Note: the PDK is modified. The flow below ran on IHP SG13G2 with a modified .lib file, in which the cells' delays, pin capacitances and power were randomly rescaled. The results are therefore not those of the original IHP SG13G2. The other PDK files (.lef, .gds, wire RC) are unchanged.

<file path="src/rtl/sample_framer.sv">
// Drains a first-word-fall-through sample queue into SYNC / ID / sample byte frames for the UART TX queue.
// Define SAMPLE_FRAMER_CSUM_EN to append an XOR checksum byte (ID through last sample byte) to every frame.
module sample_framer #(
  parameter int unsigned NBITS = 12,
  parameter int unsigned NSAMP = 4,
  parameter logic [7:0]  SYNC  = 8'hA5
) (
  input  logic             clk,
  input  logic             rst,
  input  logic             en,
  input  logic [3:0]       ch_id,
  input  logic [NBITS-1:0] s_out,
  input  logic             s_em,
  output logic             s_pp,
  input  logic             tx_full,
  output logic [7:0]       tx_byte,
  output logic             tx_ld,
  output logic             busy,
  output logic             frame_done
);

  localparam int unsigned CW = 8;
  localparam logic [CW-1:0] LAST_CNT = CW'(NSAMP);

  typedef enum logic [2:0] {
    ST_IDLE, ST_SYNC, ST_ID, ST_FETCH, ST_SHI, ST_SLO, ST_CSUM
  } state_t;

  state_t        state, state_d;
  logic [3:0]    seq, seq_d;
  logic [CW-1:0] cnt, cnt_d;
  logic [15:0]   smp, smp_d;
  logic [7:0]    byte_d;
  logic          ld_d, pp_d, busy_d, done_d;
  logic          fin;
`ifdef SAMPLE_FRAMER_CSUM_EN
  logic [7:0]    csum, csum_d;
`endif

  // Next state and next values of every registered output.
  always_comb begin
    state_d = state;
    seq_d   = seq;
    cnt_d   = cnt;
    smp_d   = smp;
    byte_d  = tx_byte;
    ld_d    = 1'b0;
    pp_d    = 1'b0;
    busy_d  = busy;
    done_d  = 1'b0;
    fin     = 1'b0;
`ifdef SAMPLE_FRAMER_CSUM_EN
    csum_d  = csum;
`endif
    case (state)
      // frame_done is high in the first IDLE cycle; blocking a start there forces the idle gap
      ST_IDLE: begin
        busy_d = 1'b0;
        if (en && !s_em && !frame_done) begin
          state_d = ST_SYNC;
          busy_d  = 1'b1;
        end
      end
      ST_SYNC: if (!tx_full) begin
        byte_d  = SYNC;
        ld_d    = 1'b1;
        state_d = ST_ID;
      end
      ST_ID: if (!tx_full) begin
        byte_d  = {ch_id, seq};
        ld_d    = 1'b1;
        state_d = ST_FETCH;
      end
      ST_FETCH: if (!s_em) begin
        smp_d   = 16'(s_out);
        pp_d    = 1'b1;
        state_d = ST_SHI;
      end
      ST_SHI: if (!tx_full) begin
        byte_d  = smp[15:8];
        ld_d    = 1'b1;
        state_d = ST_SLO;
      end
      ST_SLO: if (!tx_full) begin
        byte_d = smp[7:0];
        ld_d   = 1'b1;
        cnt_d  = cnt + CW'(1);
        if (cnt_d < LAST_CNT) state_d = ST_FETCH;
`ifdef SAMPLE_FRAMER_CSUM_EN
        else state_d = ST_CSUM;
`else
        else fin = 1'b1;
`endif
      end
`ifdef SAMPLE_FRAMER_CSUM_EN
      ST_CSUM: if (!tx_full) begin
        byte_d = csum;
        ld_d   = 1'b1;
        fin    = 1'b1;
      end
`endif
      default: state_d = ST_IDLE;
    endcase

    if (fin) begin
      state_d = ST_IDLE;
      done_d  = 1'b1;
      seq_d   = seq + 4'd1;
      cnt_d   = '0;
    end

`ifdef SAMPLE_FRAMER_CSUM_EN
    // Fold ID and sample bytes only; SYNC and the checksum byte itself are excluded
    if (state == ST_IDLE && state_d == ST_SYNC) csum_d = '0;
    else if (ld_d && state != ST_SYNC && state != ST_CSUM) csum_d = csum ^ byte_d;
`endif
  end

  always_ff @(posedge clk or posedge rst) begin
    if (rst) begin
      state      <= ST_IDLE;
      seq        <= '0;
      cnt        <= '0;
      smp        <= '0;
      tx_byte    <= 8'h00;
      tx_ld      <= 1'b0;
      s_pp       <= 1'b0;
      busy       <= 1'b0;
      frame_done <= 1'b0;
`ifdef SAMPLE_FRAMER_CSUM_EN
      csum       <= '0;
`endif
    end else begin
      state      <= state_d;
      seq        <= seq_d;
      cnt        <= cnt_d;
      smp        <= smp_d;
      tx_byte    <= byte_d;
      tx_ld      <= ld_d;
      s_pp       <= pp_d;
      busy       <= busy_d;
      frame_done <= done_d;
`ifdef SAMPLE_FRAMER_CSUM_EN
      csum       <= csum_d;
`endif
    end
  end

endmodule

</file>
<file path="config.mk">
export PLATFORM = ihp-sg13g2
export DESIGN_NAME = sample_framer
export DESIGN_NICKNAME = d
export VERILOG_FILES = /design/src/rtl/sample_framer.sv
export SDC_FILE = /design/constraint.sdc
export NUM_CORES = 1
export LEC_CHECK = 0
export ABC_AREA = 1
export BUFFER_PORTS_ARGS = -buffer_cell sg13g2_buf_1
export CORE_UTILIZATION = 59
export DETAILED_ROUTE_END_ITERATION = 12
export LIB_FILES = /design/modified/sg13g2_stdcell_typ_1p20V_25C.lib
export PLACE_DENSITY = 0.86
export SLEW_MARGIN = 10
export SYNTH_ARGS = -nofsm -noshare
export SYNTH_HDL_FRONTEND = slang
export SYNTH_SLANG_ARGS = --single-unit
</file>
<file path="constraint.sdc">
create_clock -name clk -period 2.1 [get_ports clk]
set_input_delay 0.42 -clock clk [delete_from_list [all_inputs] [get_ports clk]]
set_output_delay 0.42 -clock clk [all_outputs]
set_load 0.05 [all_outputs]
</file>
<file path="ihp-sg13g2_excerpts/config.mk">
# From ihp-sg13g2/config.mk (excerpt)
# The design's config.mk overrides what is set with ?=.
export DONT_USE_CELLS += \
sg13g2_lgcp_1 \
sg13g2_sighold \
sg13g2_slgcp_1 \
sg13g2_dfrbp_2
export IO_PLACER_V ?= Metal2
export IO_PLACER_H ?= Metal3
export CORE_MARGIN ?= 17.5
export PLACE_DENSITY ?= 0.65
export MIN_ROUTING_LAYER    ?= Metal2
export MAX_ROUTING_LAYER    ?= Metal5
</file>
<file path="ihp-sg13g2_excerpts/tech.lef">
# From ihp-sg13g2/lef/sg13g2_tech.lef (excerpt)
LAYER Metal1
  TYPE ROUTING ;
  DIRECTION HORIZONTAL ;
  PITCH 0.42 ;
  WIDTH 0.16 ;
END Metal1
LAYER Metal2
  TYPE ROUTING ;
  DIRECTION VERTICAL ;
  PITCH 0.48 ;
  WIDTH 0.20 ;
END Metal2
LAYER Metal3
  TYPE ROUTING ;
  DIRECTION HORIZONTAL ;
  PITCH 0.42 ;
  WIDTH 0.20 ;
END Metal3
LAYER Metal4
  TYPE ROUTING ;
  DIRECTION VERTICAL ;
  PITCH 0.48 ;
  WIDTH 0.20 ;
END Metal4
LAYER Metal5
  TYPE ROUTING ;
  DIRECTION HORIZONTAL ;
  PITCH 0.42 ;
  WIDTH 0.20 ;
END Metal5
# From ihp-sg13g2/lef/sg13g2_stdcell.lef (excerpt)
SITE CoreSite
  CLASS CORE ;
  SIZE 0.48 BY 3.78 ;
END CoreSite
</file>
<file path="ihp-sg13g2_excerpts/setRC.tcl">
# From ihp-sg13g2/setRC.tcl (excerpt)
# kohm/um and pF/um, for estimates until the routed wires are extracted.
set_layer_rc -layer Metal2 -resistance 2.53519E-03 -capacitance 1.69121E-04
set_layer_rc -layer Metal3 -resistance 1.54329E-03 -capacitance 1.82832E-04
set_layer_rc -layer Metal4 -resistance 6.31424E-04 -capacitance 1.66454E-04
set_layer_rc -layer Metal5 -resistance 6.84051E-04 -capacitance 8.57431E-05
set_wire_rc -signal -resistance 2.07259E-03 -capacitance 1.73072E-04
set_wire_rc -clock -resistance 2.48603E-03 -capacitance 1.44812E-04
</file>
<file path="ihp-sg13g2_excerpts/modified/cells.lib">
/* modified .lib (not the original values) */
/* An excerpt, not the whole library; the values are the modified ones that the flow read. It holds,
   for a selection of cell families, the type with the most total area after synthesis. It also
   covers part of the worst setup path after synthesis. Some of that path's arcs have their delay
   table, with only the index points near the path's slews and loads. Where several tables fit an
   arc's edges, the slowest sets its delay; tables that set no delay on this path are left out.
   Further tables are examples, with their first few index points only. Other cells, attributes and
   tables are omitted. */
/* /design/modified/sg13g2_stdcell_typ_1p20V_25C.lib (modified) */
library (sg13g2_stdcell_typ_1p20V_25C) {
  delay_model : table_lookup;
  capacitive_load_unit (1,pf);
  leakage_power_unit : "1pW";
  time_unit : "1ns";
  voltage_unit : "1V";
  nom_voltage : 1.2;
  power_lut_template (POWER_7x7ds1) {
    variable_1 : input_transition_time;
    variable_2 : total_output_net_capacitance;
  }
  lu_table_template (TIMING_DELAY_7x7ds1) {
    variable_1 : input_net_transition;
    variable_2 : total_output_net_capacitance;
  }
  power_lut_template (passive_POWER_7x1ds1) {
    variable_1 : input_transition_time;
  }
  cell (sg13g2_a21oi_1) {
    area : 9.072;
    cell_leakage_power : 113.332;
    pin (Y) {
      direction : "output";
      function : "!((A1*A2)+B1)";
    }
    pin (A1) {
      direction : "input";
      capacitance : 0.00259197;
      rise_capacitance : 0.00256789;
      fall_capacitance : 0.00261605;
    }
    pin (A2) {
      direction : "input";
      capacitance : 0.00262256;
      rise_capacitance : 0.00266241;
      fall_capacitance : 0.00258272;
    }
    pin (B1) {
      direction : "input";
      capacitance : 0.00247533;
      rise_capacitance : 0.00253597;
      fall_capacitance : 0.0024147;
    }
  }
  cell (sg13g2_a21oi_2) {
    area : 14.5152;
    pin (Y) {
      direction : "output";
      function : "!((A1*A2)+B1)";
      timing () {
        related_pin : "B1";
        timing_sense : negative_unate;
        timing_type : combinational;
        when : "(A1 * !A2)";
        cell_rise (TIMING_DELAY_7x7ds1) {
          index_1 ("0.0186, 0.0966, 0.174");
          index_2 ("0.001, 0.0468");
          values ( \
            "0.0377872, 0.166566", \
            "0.062091, 0.199688", \
            "0.0762988, 0.231555" \
          );
        }
      }
    }
    pin (A1) {
      direction : "input";
      capacitance : 0.00499921;
      rise_capacitance : 0.00495197;
      fall_capacitance : 0.00504645;
    }
    pin (A2) {
      direction : "input";
      capacitance : 0.00522904;
      rise_capacitance : 0.00530737;
      fall_capacitance : 0.00515071;
    }
    pin (B1) {
      direction : "input";
      capacitance : 0.00485049;
      rise_capacitance : 0.00497222;
      fall_capacitance : 0.00472876;
    }
  }
  cell (sg13g2_and3_1) {
    area : 12.7008;
    cell_leakage_power : 107.063;
    pin (X) {
      direction : "output";
      function : "(A*B*C)";
      timing () {
        related_pin : "A";
        timing_sense : positive_unate;
        timing_type : combinational;
        cell_rise (TIMING_DELAY_7x7ds1) {
          index_1 ("0.0186, 0.0966");
          index_2 ("0.001, 0.0234, 0.039");
          values ( \
            "0.0934964, 0.172128, 0.21785", \
            "0.126568, 0.205731, 0.251752" \
          );
        }
      }
    }
    pin (A) {
      direction : "input";
      capacitance : 0.00256108;
      rise_capacitance : 0.00255389;
      fall_capacitance : 0.00256826;
    }
    pin (B) {
      direction : "input";
      capacitance : 0.00253955;
      rise_capacitance : 0.0025821;
      fall_capacitance : 0.00249701;
    }
    pin (C) {
      direction : "input";
      capacitance : 0.0025477;
      rise_capacitance : 0.00260238;
      fall_capacitance : 0.00249303;
    }
  }
  cell (sg13g2_buf_2) {
    area : 9.072;
    cell_leakage_power : 143.421;
    pin (X) {
      direction : "output";
      function : "A";
      timing () {
        related_pin : "A";
        timing_sense : positive_unate;
        timing_type : combinational;
        cell_rise (TIMING_DELAY_7x7ds1) {
          index_1 ("0.0186, 0.0966, 0.174");
          index_2 ("0.001, 0.0468");
          values ( \
            "0.0611144, 0.13756", \
            "0.101924, 0.179548", \
            "0.128329, 0.207568" \
          );
        }
      }
    }
    pin (A) {
      direction : "input";
      capacitance : 0.00188587;
      rise_capacitance : 0.00191736;
      fall_capacitance : 0.00185437;
    }
  }
  cell (sg13g2_dfrbpq_1) {
    area : 48.9888;
    cell_leakage_power : 362.466;
    pin (Q) {
      direction : "output";
      function : "IQ";
      timing () {
        related_pin : "CLK";
        timing_sense : non_unate;
        timing_type : rising_edge;
        cell_rise (TIMING_DELAY_7x7ds1) {
          index_1 ("0.0186, 0.0966");
          index_2 ("0.001, 0.0234");
          values ( \
            "0.134428, 0.190538", \
            "0.166739, 0.223344" \
          );
        }
      }
    }
    pin (CLK) {
      direction : "input";
      capacitance : 0.00210496;
      rise_capacitance : 0.00225671;
      fall_capacitance : 0.00192791;
      internal_power () {
        rise_power (passive_POWER_7x1ds1) {
          index_1 ("0.0186, 0.0966");
          values ( \
            "0.0176749, 0.0170568" \
          );
        }
      }
    }
    pin (D) {
      direction : "input";
      capacitance : 0.00107891;
      rise_capacitance : 0.00107124;
      fall_capacitance : 0.00108659;
    }
    pin (RESET_B) {
      direction : "input";
      capacitance : 0.00386586;
      rise_capacitance : 0.00387341;
      fall_capacitance : 0.00385957;
    }
    ff (IQ,IQN) {
      clear : "RESET_B'";
      clocked_on : "CLK";
      next_state : "D";
    }
  }
  cell (sg13g2_inv_1) {
    area : 5.4432;
    cell_leakage_power : 46.6224;
    pin (Y) {
      direction : "output";
      function : "!(A)";
    }
    pin (A) {
      direction : "input";
      capacitance : 0.00252336;
      rise_capacitance : 0.0025689;
      fall_capacitance : 0.00247782;
    }
  }
  cell (sg13g2_inv_4) {
    area : 10.8864;
    pin (Y) {
      direction : "output";
      function : "!(A)";
      timing () {
        related_pin : "A";
        timing_sense : negative_unate;
        timing_type : combinational;
        cell_fall (TIMING_DELAY_7x7ds1) {
          index_1 ("0.0186, 0.0966, 0.174, 0.3294");
          index_2 ("0.001, 0.0936");
          values ( \
            "0.0230957, 0.102402", \
            "0.045412, 0.167101", \
            "0.0567061, 0.21531", \
            "0.0707938, 0.287486" \
          );
        }
      }
    }
    pin (A) {
      direction : "input";
      capacitance : 0.00987457;
      rise_capacitance : 0.0100516;
      fall_capacitance : 0.00969742;
    }
  }
  cell (sg13g2_mux2_1) {
    area : 18.144;
    cell_leakage_power : 147.803;
    pin (X) {
      direction : "output";
      function : "(!S*A0)+(S*A1)";
      timing () {
        related_pin : "A0";
        timing_sense : positive_unate;
        timing_type : combinational;
        cell_rise (TIMING_DELAY_7x7ds1) {
          index_1 ("0.0186, 0.0966");
          index_2 ("0.001, 0.0234, 0.039");
          values ( \
            "0.0769849, 0.1458, 0.189055", \
            "0.111591, 0.18073, 0.22408" \
          );
        }
      }
      internal_power () {
        related_pin : "S";
        rise_power (POWER_7x7ds1) {
          index_1 ("0.0186, 0.0966");
          index_2 ("0.001, 0.0234");
          values ( \
            "0.0138875, 0.0144698", \
            "0.0137477, 0.0143005" \
          );
        }
      }
    }
    pin (A0) {
      direction : "input";
      capacitance : 0.00266933;
      rise_capacitance : 0.00271009;
      fall_capacitance : 0.00262856;
    }
    pin (A1) {
      direction : "input";
      capacitance : 0.00276923;
      rise_capacitance : 0.00280982;
      fall_capacitance : 0.00272863;
    }
    pin (S) {
      direction : "input";
      capacitance : 0.0048483;
      rise_capacitance : 0.00489273;
      fall_capacitance : 0.00480387;
    }
  }
  cell (sg13g2_nand2_1) {
    area : 7.2576;
    cell_leakage_power : 96.6823;
    pin (Y) {
      direction : "output";
      function : "!(A*B)";
    }
    pin (A) {
      direction : "input";
      capacitance : 0.00213559;
      rise_capacitance : 0.00216645;
      fall_capacitance : 0.00210472;
    }
    pin (B) {
      direction : "input";
      capacitance : 0.00220381;
      rise_capacitance : 0.00229106;
      fall_capacitance : 0.00211655;
    }
  }
  cell (sg13g2_nand2_2) {
    area : 10.8864;
    pin (Y) {
      direction : "output";
      function : "!(A*B)";
      timing () {
        related_pin : "B";
        timing_sense : negative_unate;
        timing_type : combinational;
        cell_rise (TIMING_DELAY_7x7ds1) {
          index_1 ("0.0186, 0.0966, 0.174");
          index_2 ("0.001, 0.0468");
          values ( \
            "0.031012, 0.113809", \
            "0.0614536, 0.168215", \
            "0.0771112, 0.211738" \
          );
        }
      }
    }
    pin (A) {
      direction : "input";
      capacitance : 0.0041378;
      rise_capacitance : 0.00420632;
      fall_capacitance : 0.00406928;
    }
    pin (B) {
      direction : "input";
      capacitance : 0.00422772;
      rise_capacitance : 0.00440471;
      fall_capacitance : 0.00405072;
    }
  }
  cell (sg13g2_nor2_1) {
    area : 7.2576;
    cell_leakage_power : 72.1434;
    pin (Y) {
      direction : "output";
      function : "!(A+B)";
      internal_power () {
        related_pin : "B";
        rise_power (POWER_7x7ds1) {
          index_1 ("0.0186, 0.0966");
          index_2 ("0.001, 0.0234, 0.039");
          values ( \
            "0.00244761, 0.00290542, 0.00290816", \
            "0.00235621, 0.00262787, 0.00266679" \
          );
        }
      }
    }
    pin (A) {
      direction : "input";
      capacitance : 0.00337515;
      rise_capacitance : 0.00334352;
      fall_capacitance : 0.00340679;
    }
    pin (B) {
      direction : "input";
      capacitance : 0.00324016;
      rise_capacitance : 0.00332197;
      fall_capacitance : 0.00315833;
    }
  }
  cell (sg13g2_nor3_2) {
    area : 16.3296;
    pin (Y) {
      direction : "output";
      function : "!(A+B+C)";
      timing () {
        related_pin : "B";
        timing_sense : negative_unate;
        timing_type : combinational;
        cell_rise (TIMING_DELAY_7x7ds1) {
          index_1 ("0.0186, 0.0966");
          index_2 ("0.001, 0.0468, 0.078");
          values ( \
            "0.0653445, 0.272089, 0.410711", \
            "0.090136, 0.301473, 0.440643" \
          );
        }
      }
    }
    pin (A) {
      direction : "input";
      capacitance : 0.00639326;
      rise_capacitance : 0.00632024;
      fall_capacitance : 0.00646627;
    }
    pin (B) {
      direction : "input";
      capacitance : 0.0063845;
      rise_capacitance : 0.00638267;
      fall_capacitance : 0.00638632;
    }
    pin (C) {
      direction : "input";
      capacitance : 0.00618475;
      rise_capacitance : 0.0063749;
      fall_capacitance : 0.0059946;
    }
  }
  cell (sg13g2_o21ai_1) {
    area : 9.072;
    cell_leakage_power : 89.9144;
    pin (Y) {
      direction : "output";
      function : "!((A1+A2)*B1)";
      timing () {
        related_pin : "A1";
        timing_sense : negative_unate;
        timing_type : combinational;
        cell_rise (TIMING_DELAY_7x7ds1) {
          index_1 ("0.0186, 0.0966");
          index_2 ("0.001, 0.0234");
          values ( \
            "0.0828835, 0.277297", \
            "0.118232, 0.31748" \
          );
        }
      }
    }
    pin (A1) {
      direction : "input";
      capacitance : 0.00249495;
      rise_capacitance : 0.00256349;
      fall_capacitance : 0.0024264;
    }
    pin (A2) {
      direction : "input";
      capacitance : 0.00247204;
      rise_capacitance : 0.00261038;
      fall_capacitance : 0.00233371;
    }
    pin (B1) {
      direction : "input";
      capacitance : 0.00237513;
      rise_capacitance : 0.00244172;
      fall_capacitance : 0.00230853;
    }
  }
  cell (sg13g2_xnor2_1) {
    area : 14.5152;
    cell_leakage_power : 212.296;
    pin (Y) {
      direction : "output";
      function : "!(A^B)";
      timing () {
        related_pin : "A";
        timing_sense : non_unate;
        timing_type : combinational;
        cell_rise (TIMING_DELAY_7x7ds1) {
          index_1 ("0.0186, 0.0966, 0.174");
          index_2 ("0.001, 0.0234, 0.039");
          values ( \
            "0.041885, 0.14354, 0.212787", \
            "0.0630921, 0.168309, 0.237837", \
            "0.0762663, 0.189703, 0.259831" \
          );
        }
      }
    }
    pin (A) {
      direction : "input";
      capacitance : 0.00550935;
      rise_capacitance : 0.00554188;
      fall_capacitance : 0.00547683;
    }
    pin (B) {
      direction : "input";
      capacitance : 0.00498654;
      rise_capacitance : 0.00500742;
      fall_capacitance : 0.00496567;
    }
  }
}
</file>
The following results are with the modified .lib, not the original.
* Word level (Yosys, flattened, before mapping)
Index checks and enable logic that the tools add are counted.
Word-level totals: bits in registers 39, input port bits 21, output and inout bits 12, logic and storage cells 68
Cells by class: add/sub/neg operators 2, magnitude comparators 1, equality and inequality tests 17, muxes and demuxes 26, bitwise operators 1, reductions and logical operators 12
Operator list (count):
- $mux W8 | 7
- $pmux W8 S4 | 1
- $mux W3 | 8
- $ne A3 B3 Y1 const B | 7
- $pmux W3 S6 | 1
- $mux W1 | 9
- $add A8 B1 Y8 const B | 1
- $lt A8 B3 Y1 const B | 1
- $ne A2 B2 Y1 const B | 4
- $reduce_and A7 Y1 | 1
- $eq A3 B2 Y1 const B | 2
- $eq A3 B3 Y1 const B | 2
- $reduce_and A5 Y1 | 1
- $add A4 B1 Y4 const B | 1
- $reduce_and A2 Y1 | 2
- $reduce_bool A4 Y1 | 1
- $reduce_or A4 Y1 | 1
- $eq A3 B1 Y1 const B | 1
- $logic_not A3 Y1 | 1
- $logic_and A1 B1 Y1 | 2
- $logic_not A1 Y1 | 2
- $ne A2 B1 Y1 const B | 1
- $reduce_bool A2 Y1 | 1
- $not A1 Y1 | 1

* Depth between registers and ports, before layout
word-level depth 7, depth in mapped cells 9, gate-level depth less buffers 9

* Worst setup path before layout
Ideal clock, no wire load.
path kind register to register, from register state[2], to register seq[1], setup time 102 ps, arrival time 983 ps, data required time 1998 ps, setup slack 1014 ps, cell stages (with the launch flop) 9, path buffers 0, clock period less this slack 1086 ps, cell sequence dfrbpq_1 -> inv_4 -> nor3_2 -> inv_4 -> nor2_2 -> inv_4 -> a21oi_2 -> nand2_2 -> nand2_2
On the way: word-level cells in the longest chain between the ends 2
RTL lines:
- start: declaration | RTL line 29 | state_t state, state_d;
- start signal: assignment | RTL line 134 | state <= state_d;
- $eq A3 B3 Y1 | RTL line 55 | case (state)
- $mux W1 | RTL line 55
- end signal: assignment | RTL line 135 | seq <= seq_d;
- end: declaration | RTL line 30 | logic [3:0] seq, seq_d;
No other way between the ends. A chain may end at the register's enable or synchronous reset.

* Worst setup path in the final report
from register state[1], to register smp[5]
On the way: word-level cells in the longest chain between the ends 2
RTL lines:
- $eq A3 B2 Y1 | RTL line 55
- $reduce_and A2 Y1 (no source line)
- end signal: assignment | RTL line 137 | smp <= smp_d;
- end: declaration | RTL line 32 | logic [15:0] smp, smp_d;
No other way between the ends.

* The excerpt's cells in the synthesized netlist
Cells by type:
- dfrbpq_1 | count 39, area 1910.6 µm²
- mux2_1 | count 12, area 217.7 µm²
- nor2_1 | count 24, area 174.2 µm²
- a21oi_1 | count 14, area 127.0 µm²
- nand2_1 | count 14, area 101.6 µm²
- inv_1 | count 16, area 87.1 µm²
- xnor2_1 | count 5, area 72.6 µm²
- nand2_2 | count 6, area 65.3 µm²
- o21ai_1 | count 5, area 45.4 µm²
- inv_4 | count 3, area 32.7 µm²
- a21oi_2 | count 2, area 29.0 µm²
- buf_2 | count 2, area 18.1 µm²
- nor3_2 | count 1, area 16.3 µm²
- and3_1 | count 1, area 12.7 µm²
- other types (11) | count 31, area 332.0 µm²
- all cells | count 175, area 3242.3 µm²

* Slew, load and delay along the worst setup path after synthesis
Ideal clock, no wire load.
Launch: path kind register to register, launch clock arrival 0.0000 ns
Arc by arc:
- dfrbpq_1 | timing arc CLK to Q, edges rise to rise, input slew 0.0000 ns, fanout 5, load capacitance 0.0216 pF, arc delay 0.1781 ns
- inv_4 | timing arc A to Y, edges rise to fall, input slew 0.0826 ns, fanout 3, load capacitance 0.0114 pF, arc delay 0.0542 ns
- nor3_2 | timing arc B to Y, edges fall to rise, input slew 0.0364 ns, fanout 8, load capacitance 0.0280 pF, arc delay 0.1935 ns
- inv_4 | timing arc A to Y, edges rise to fall, input slew 0.2111 ns, fanout 2, load capacitance 0.0092 pF, arc delay 0.0754 ns
- nor2_2 | timing arc B to Y, edges fall to rise, input slew 0.0574 ns, fanout 9, load capacitance 0.0356 pF, arc delay 0.1538 ns
- inv_4 | timing arc A to Y, edges rise to fall, input slew 0.1659 ns, fanout 2, load capacitance 0.0079 pF, arc delay 0.0670 ns
- a21oi_2 | timing arc B1 to Y, edges fall to rise, input slew 0.0488 ns, fanout 9, load capacitance 0.0306 pF, arc delay 0.1328 ns
- nand2_2 | timing arc A to Y, edges rise to fall, input slew 0.1440 ns, fanout 1, load capacitance 0.0040 pF, arc delay 0.0818 ns
- nand2_2 | timing arc B to Y, edges fall to rise, input slew 0.0584 ns, fanout 1, load capacitance 0.0011 pF, arc delay 0.0467 ns
At the end point: arrival time 0.9834 ns, data required time 1.9978 ns, setup slack 1.0144 ns

The following results are with the modified .lib, not the original.
==> results.md <==
* Status: finished, final reports clean
* Tap cells at 0
* Detail Route Antenna Nets at 0
* Kind of critical path: flip-flop to flip-flop
* GRT Util Overall at 6.81%
* Crit-path slowest cell: buf_1
* Unrepaired setup endpoints after global routing: no
* Seq/Total Area, Yosys at 58.9%
* Area delta synth->final at 13.3%
* Multi-input gate area at roughly 1200 sq um
* WL Metal3 at roughly 2.2 mm
* WP buf/inv at 3
* Top cell type's share of synthesized area at 58.9%
* PwrDens at 997 nW/um^2
* Cts bufs inserted at 9
* Die Ht at 109 microns
* Post-CTS sizing at 0
* Post-CTS setup buffer count at 0
* Top cells by area, synth: dfrbpq_1 (59%), mux2_1 (6.7%), nor2_1 (5.4%), a21oi_1 (3.9%), nand2_1 (3.1%)
* Max Cap Viol at 0
* Worst-Margin Slew at 0.366 ns
* Biggest area consumer among synthesized cells: dfrbpq_1
* Fillers at 249
* Metal2 Use GR at 18.5%
* Final hold violation count at 0
* First-pass GRT wire length at 8.83 mm
* Initial antenna violation count at 0
* DRT Metal2 WL at 3.02 mm
* WL final at 5.40 mm
* Die area at 11900 sq um
* R2R depth at 6
* # diodes at 0
* Starting density of the core at 61.5%
* Die span in x at 109 microns
* Number of I/O port buffers at 32
* Critical Path End Type: flip-flop
* Iteration-0 DRC Markers at slightly above 80
* Final Cycle Share at 67.1%
* Final setup TNS at 0 ns
* CP top delay family: buffers and inverters
* Syn_nets at 196
* Wire per inst at 23.9 microns
* GR Layer Usage Metal3 at 9.92%
* Number of I/O pins at 33
* Via-to-Cell Ratio at approximately 5.9
* Crit path max fanout at 8
* Startpoint Class: flip-flop
* Reg2Reg Capture Point: smp[5]
* Mapped cell area at 3240 sq um
* Crit path top cell by count: inv_1
* Final setup viols at 0
* Commonest non-fill, non-tap cell in the layout: buf_1
* Hold Startpoint: tx_byte[0]
* Clock Tree Buf Depth at 2
* Drt pass-1 iters at 4
* Slew Limit Headroom at between 80% and 90%
* Vias in the first global route at around 1400
* Worst-skew pair later-pin latency at approximately 0.23 ns
* Placer's final routability congestion estimate at 0.521
* Worst-path clk slew at 0.04 ns
* Worst EP required at approximately 2.2 ns
* Yosys warns at 1
* Final worst path period need at approximately 1.4 ns
* Commonest non-fill, non-tap cells in the layout: buf_1 (44), dfrbpq_1 (39), nor2_1 (24), inv_1 (17)
* Routed wl Metal4 at 158 microns
* Yosys cell types at 25
* Fin Clk Skew at 0.00560 ns
* Reg2Reg Launch Point: state[1]
* Synth Area per Inst at 18.5 sq um
* Hold buffer count at cts at 0
* Post-synthesis instance total at 175
* Worst Hold End: tx_byte[0]
* Max IR drop VDD at 0.00765 V
* CP max stage delay at 0.24 ns
* Post-place setup slack at roughly 0.71 ns
* Worst reg2reg setup slack at 0.69 ns
* H-tree levels at 3
* Fmax at 710 MHz
* Storage element area at 1910 sq um
* Num rows at 19
* Sink Count at 39
* LEAKAGE at 98.4 nW
* Max-fanout violation count at 0
* Gr ovfl total at 0
* CTS tree: built
* WP data arrival at 1.54 ns
* #FFs+latches synth at 39
* CP cell instances: inv_1 -> nor3_1 -> inv_1 -> nor2_2 -> buf_1 -> mux2_1
* # nets final at roughly 250
* Top Usage Layer GRT: Metal2
* WHS Path Cells at 2
* Share of cells above drive strength 1 at 11.1%
* Largest net degree at the start of global routing at 9
* # DRC at 0
* Fin. max-slew vios at 0
* Via Count at 1334
* Fin worst setup slack at 0.691 ns
* Hold crit path type: flip-flop to flip-flop
* GR Layer Usage Metal4 at 0%
* Root buf cell: buf_4
* Core Footprint at approximately 5300 sq um
* Post-detail-place hpwl at 4.42 mm
==> worst min-delay path, stage by stage, from the launching register on <==
cell and delay (ns):
dfrbpq_1 0.16, nor2_1 0.06, a21oi_1 0.03
==> sequential cells by signal (all words and copies together) (netlist names) <==
signal      count
seq             4
frame_done      1
s_pp            1
busy            1
cnt             8
smp            12
state           3
tx_ld           1
tx_byte         8
==> power breakdown <==
group | switching [W] | internal, W
sequential | 0.000136 | 0.00234
clock | 0.000133 | 0.000158
combinational | 0.000495 | 0.000397
total | 0.000764 | 0.00290
==> per-layer routing <==
metal   share of wire [%]  vias to the layer above
Metal5                  0                        -
Metal4                2.9                        0
Metal3                 41                       32
Metal2                 56                      589
Metal1                  -                      713
==> cell type report <==
type	count	share of cell area (%)
clock buffers	9	3.56
flip-flops and latches	39	52.0
inverters	20	3.46
clock inverters	1	0.148
multi-input cells	113	32.1
repair buffers	44	8.70
==> Yosys cell counts, drive strengths merged <==
master,count
dfrbpq,39
nor2,27
inv,20
nand2,20
a21oi,16
mux2,12
nor3,7
nor2b,6
a221oi,5
o21ai,5
xnor2,5
buf,3
xor2,3
a22oi,2
nand3,2
and3,1
nand2b,1
nor4,1
==> logic make-up after synthesis <==
kind of cell | synth area share, %
compound gates | 9.12
simple gates | 17.0
xor+xnor | 3.58
buf+inv | 4.70
mux | 6.72
flops | 58.9
==> worst max-delay path by stage <==
stage,start,to,cells after the start
after global placement,state[1],smp[7],6
after detailed placement,state[1],smp[6],6
after global routing,state[1],smp[8],6
final,state[1],smp[5],6
after CTS,state[1],smp[4],6
after floorplan,rst,busy,1
==> stage by stage <==
step | cells | hold slack [ns] | power, W | instance area, sq um | util (%)
2_1_floorplan | 175 | 0.231 | 0.00317 | 3240 | -
3_3_place_gp | 216 | 0.252 | 0.00332 | 3540 | 67.0
3_5_place_dp | 216 | 0.258 | 0.00339 | 3540 | 67.0
4_1_cts | 226 | 0.271 | 0.00367 | 3670 | 69.6
5_1_grt | 226 | 0.281 | 0.00381 | 3670 | 69.6
6_report | 226 | 0.271 | 0.00366 | 3670 | 69.6
Power figures use the tool's default switching activity.
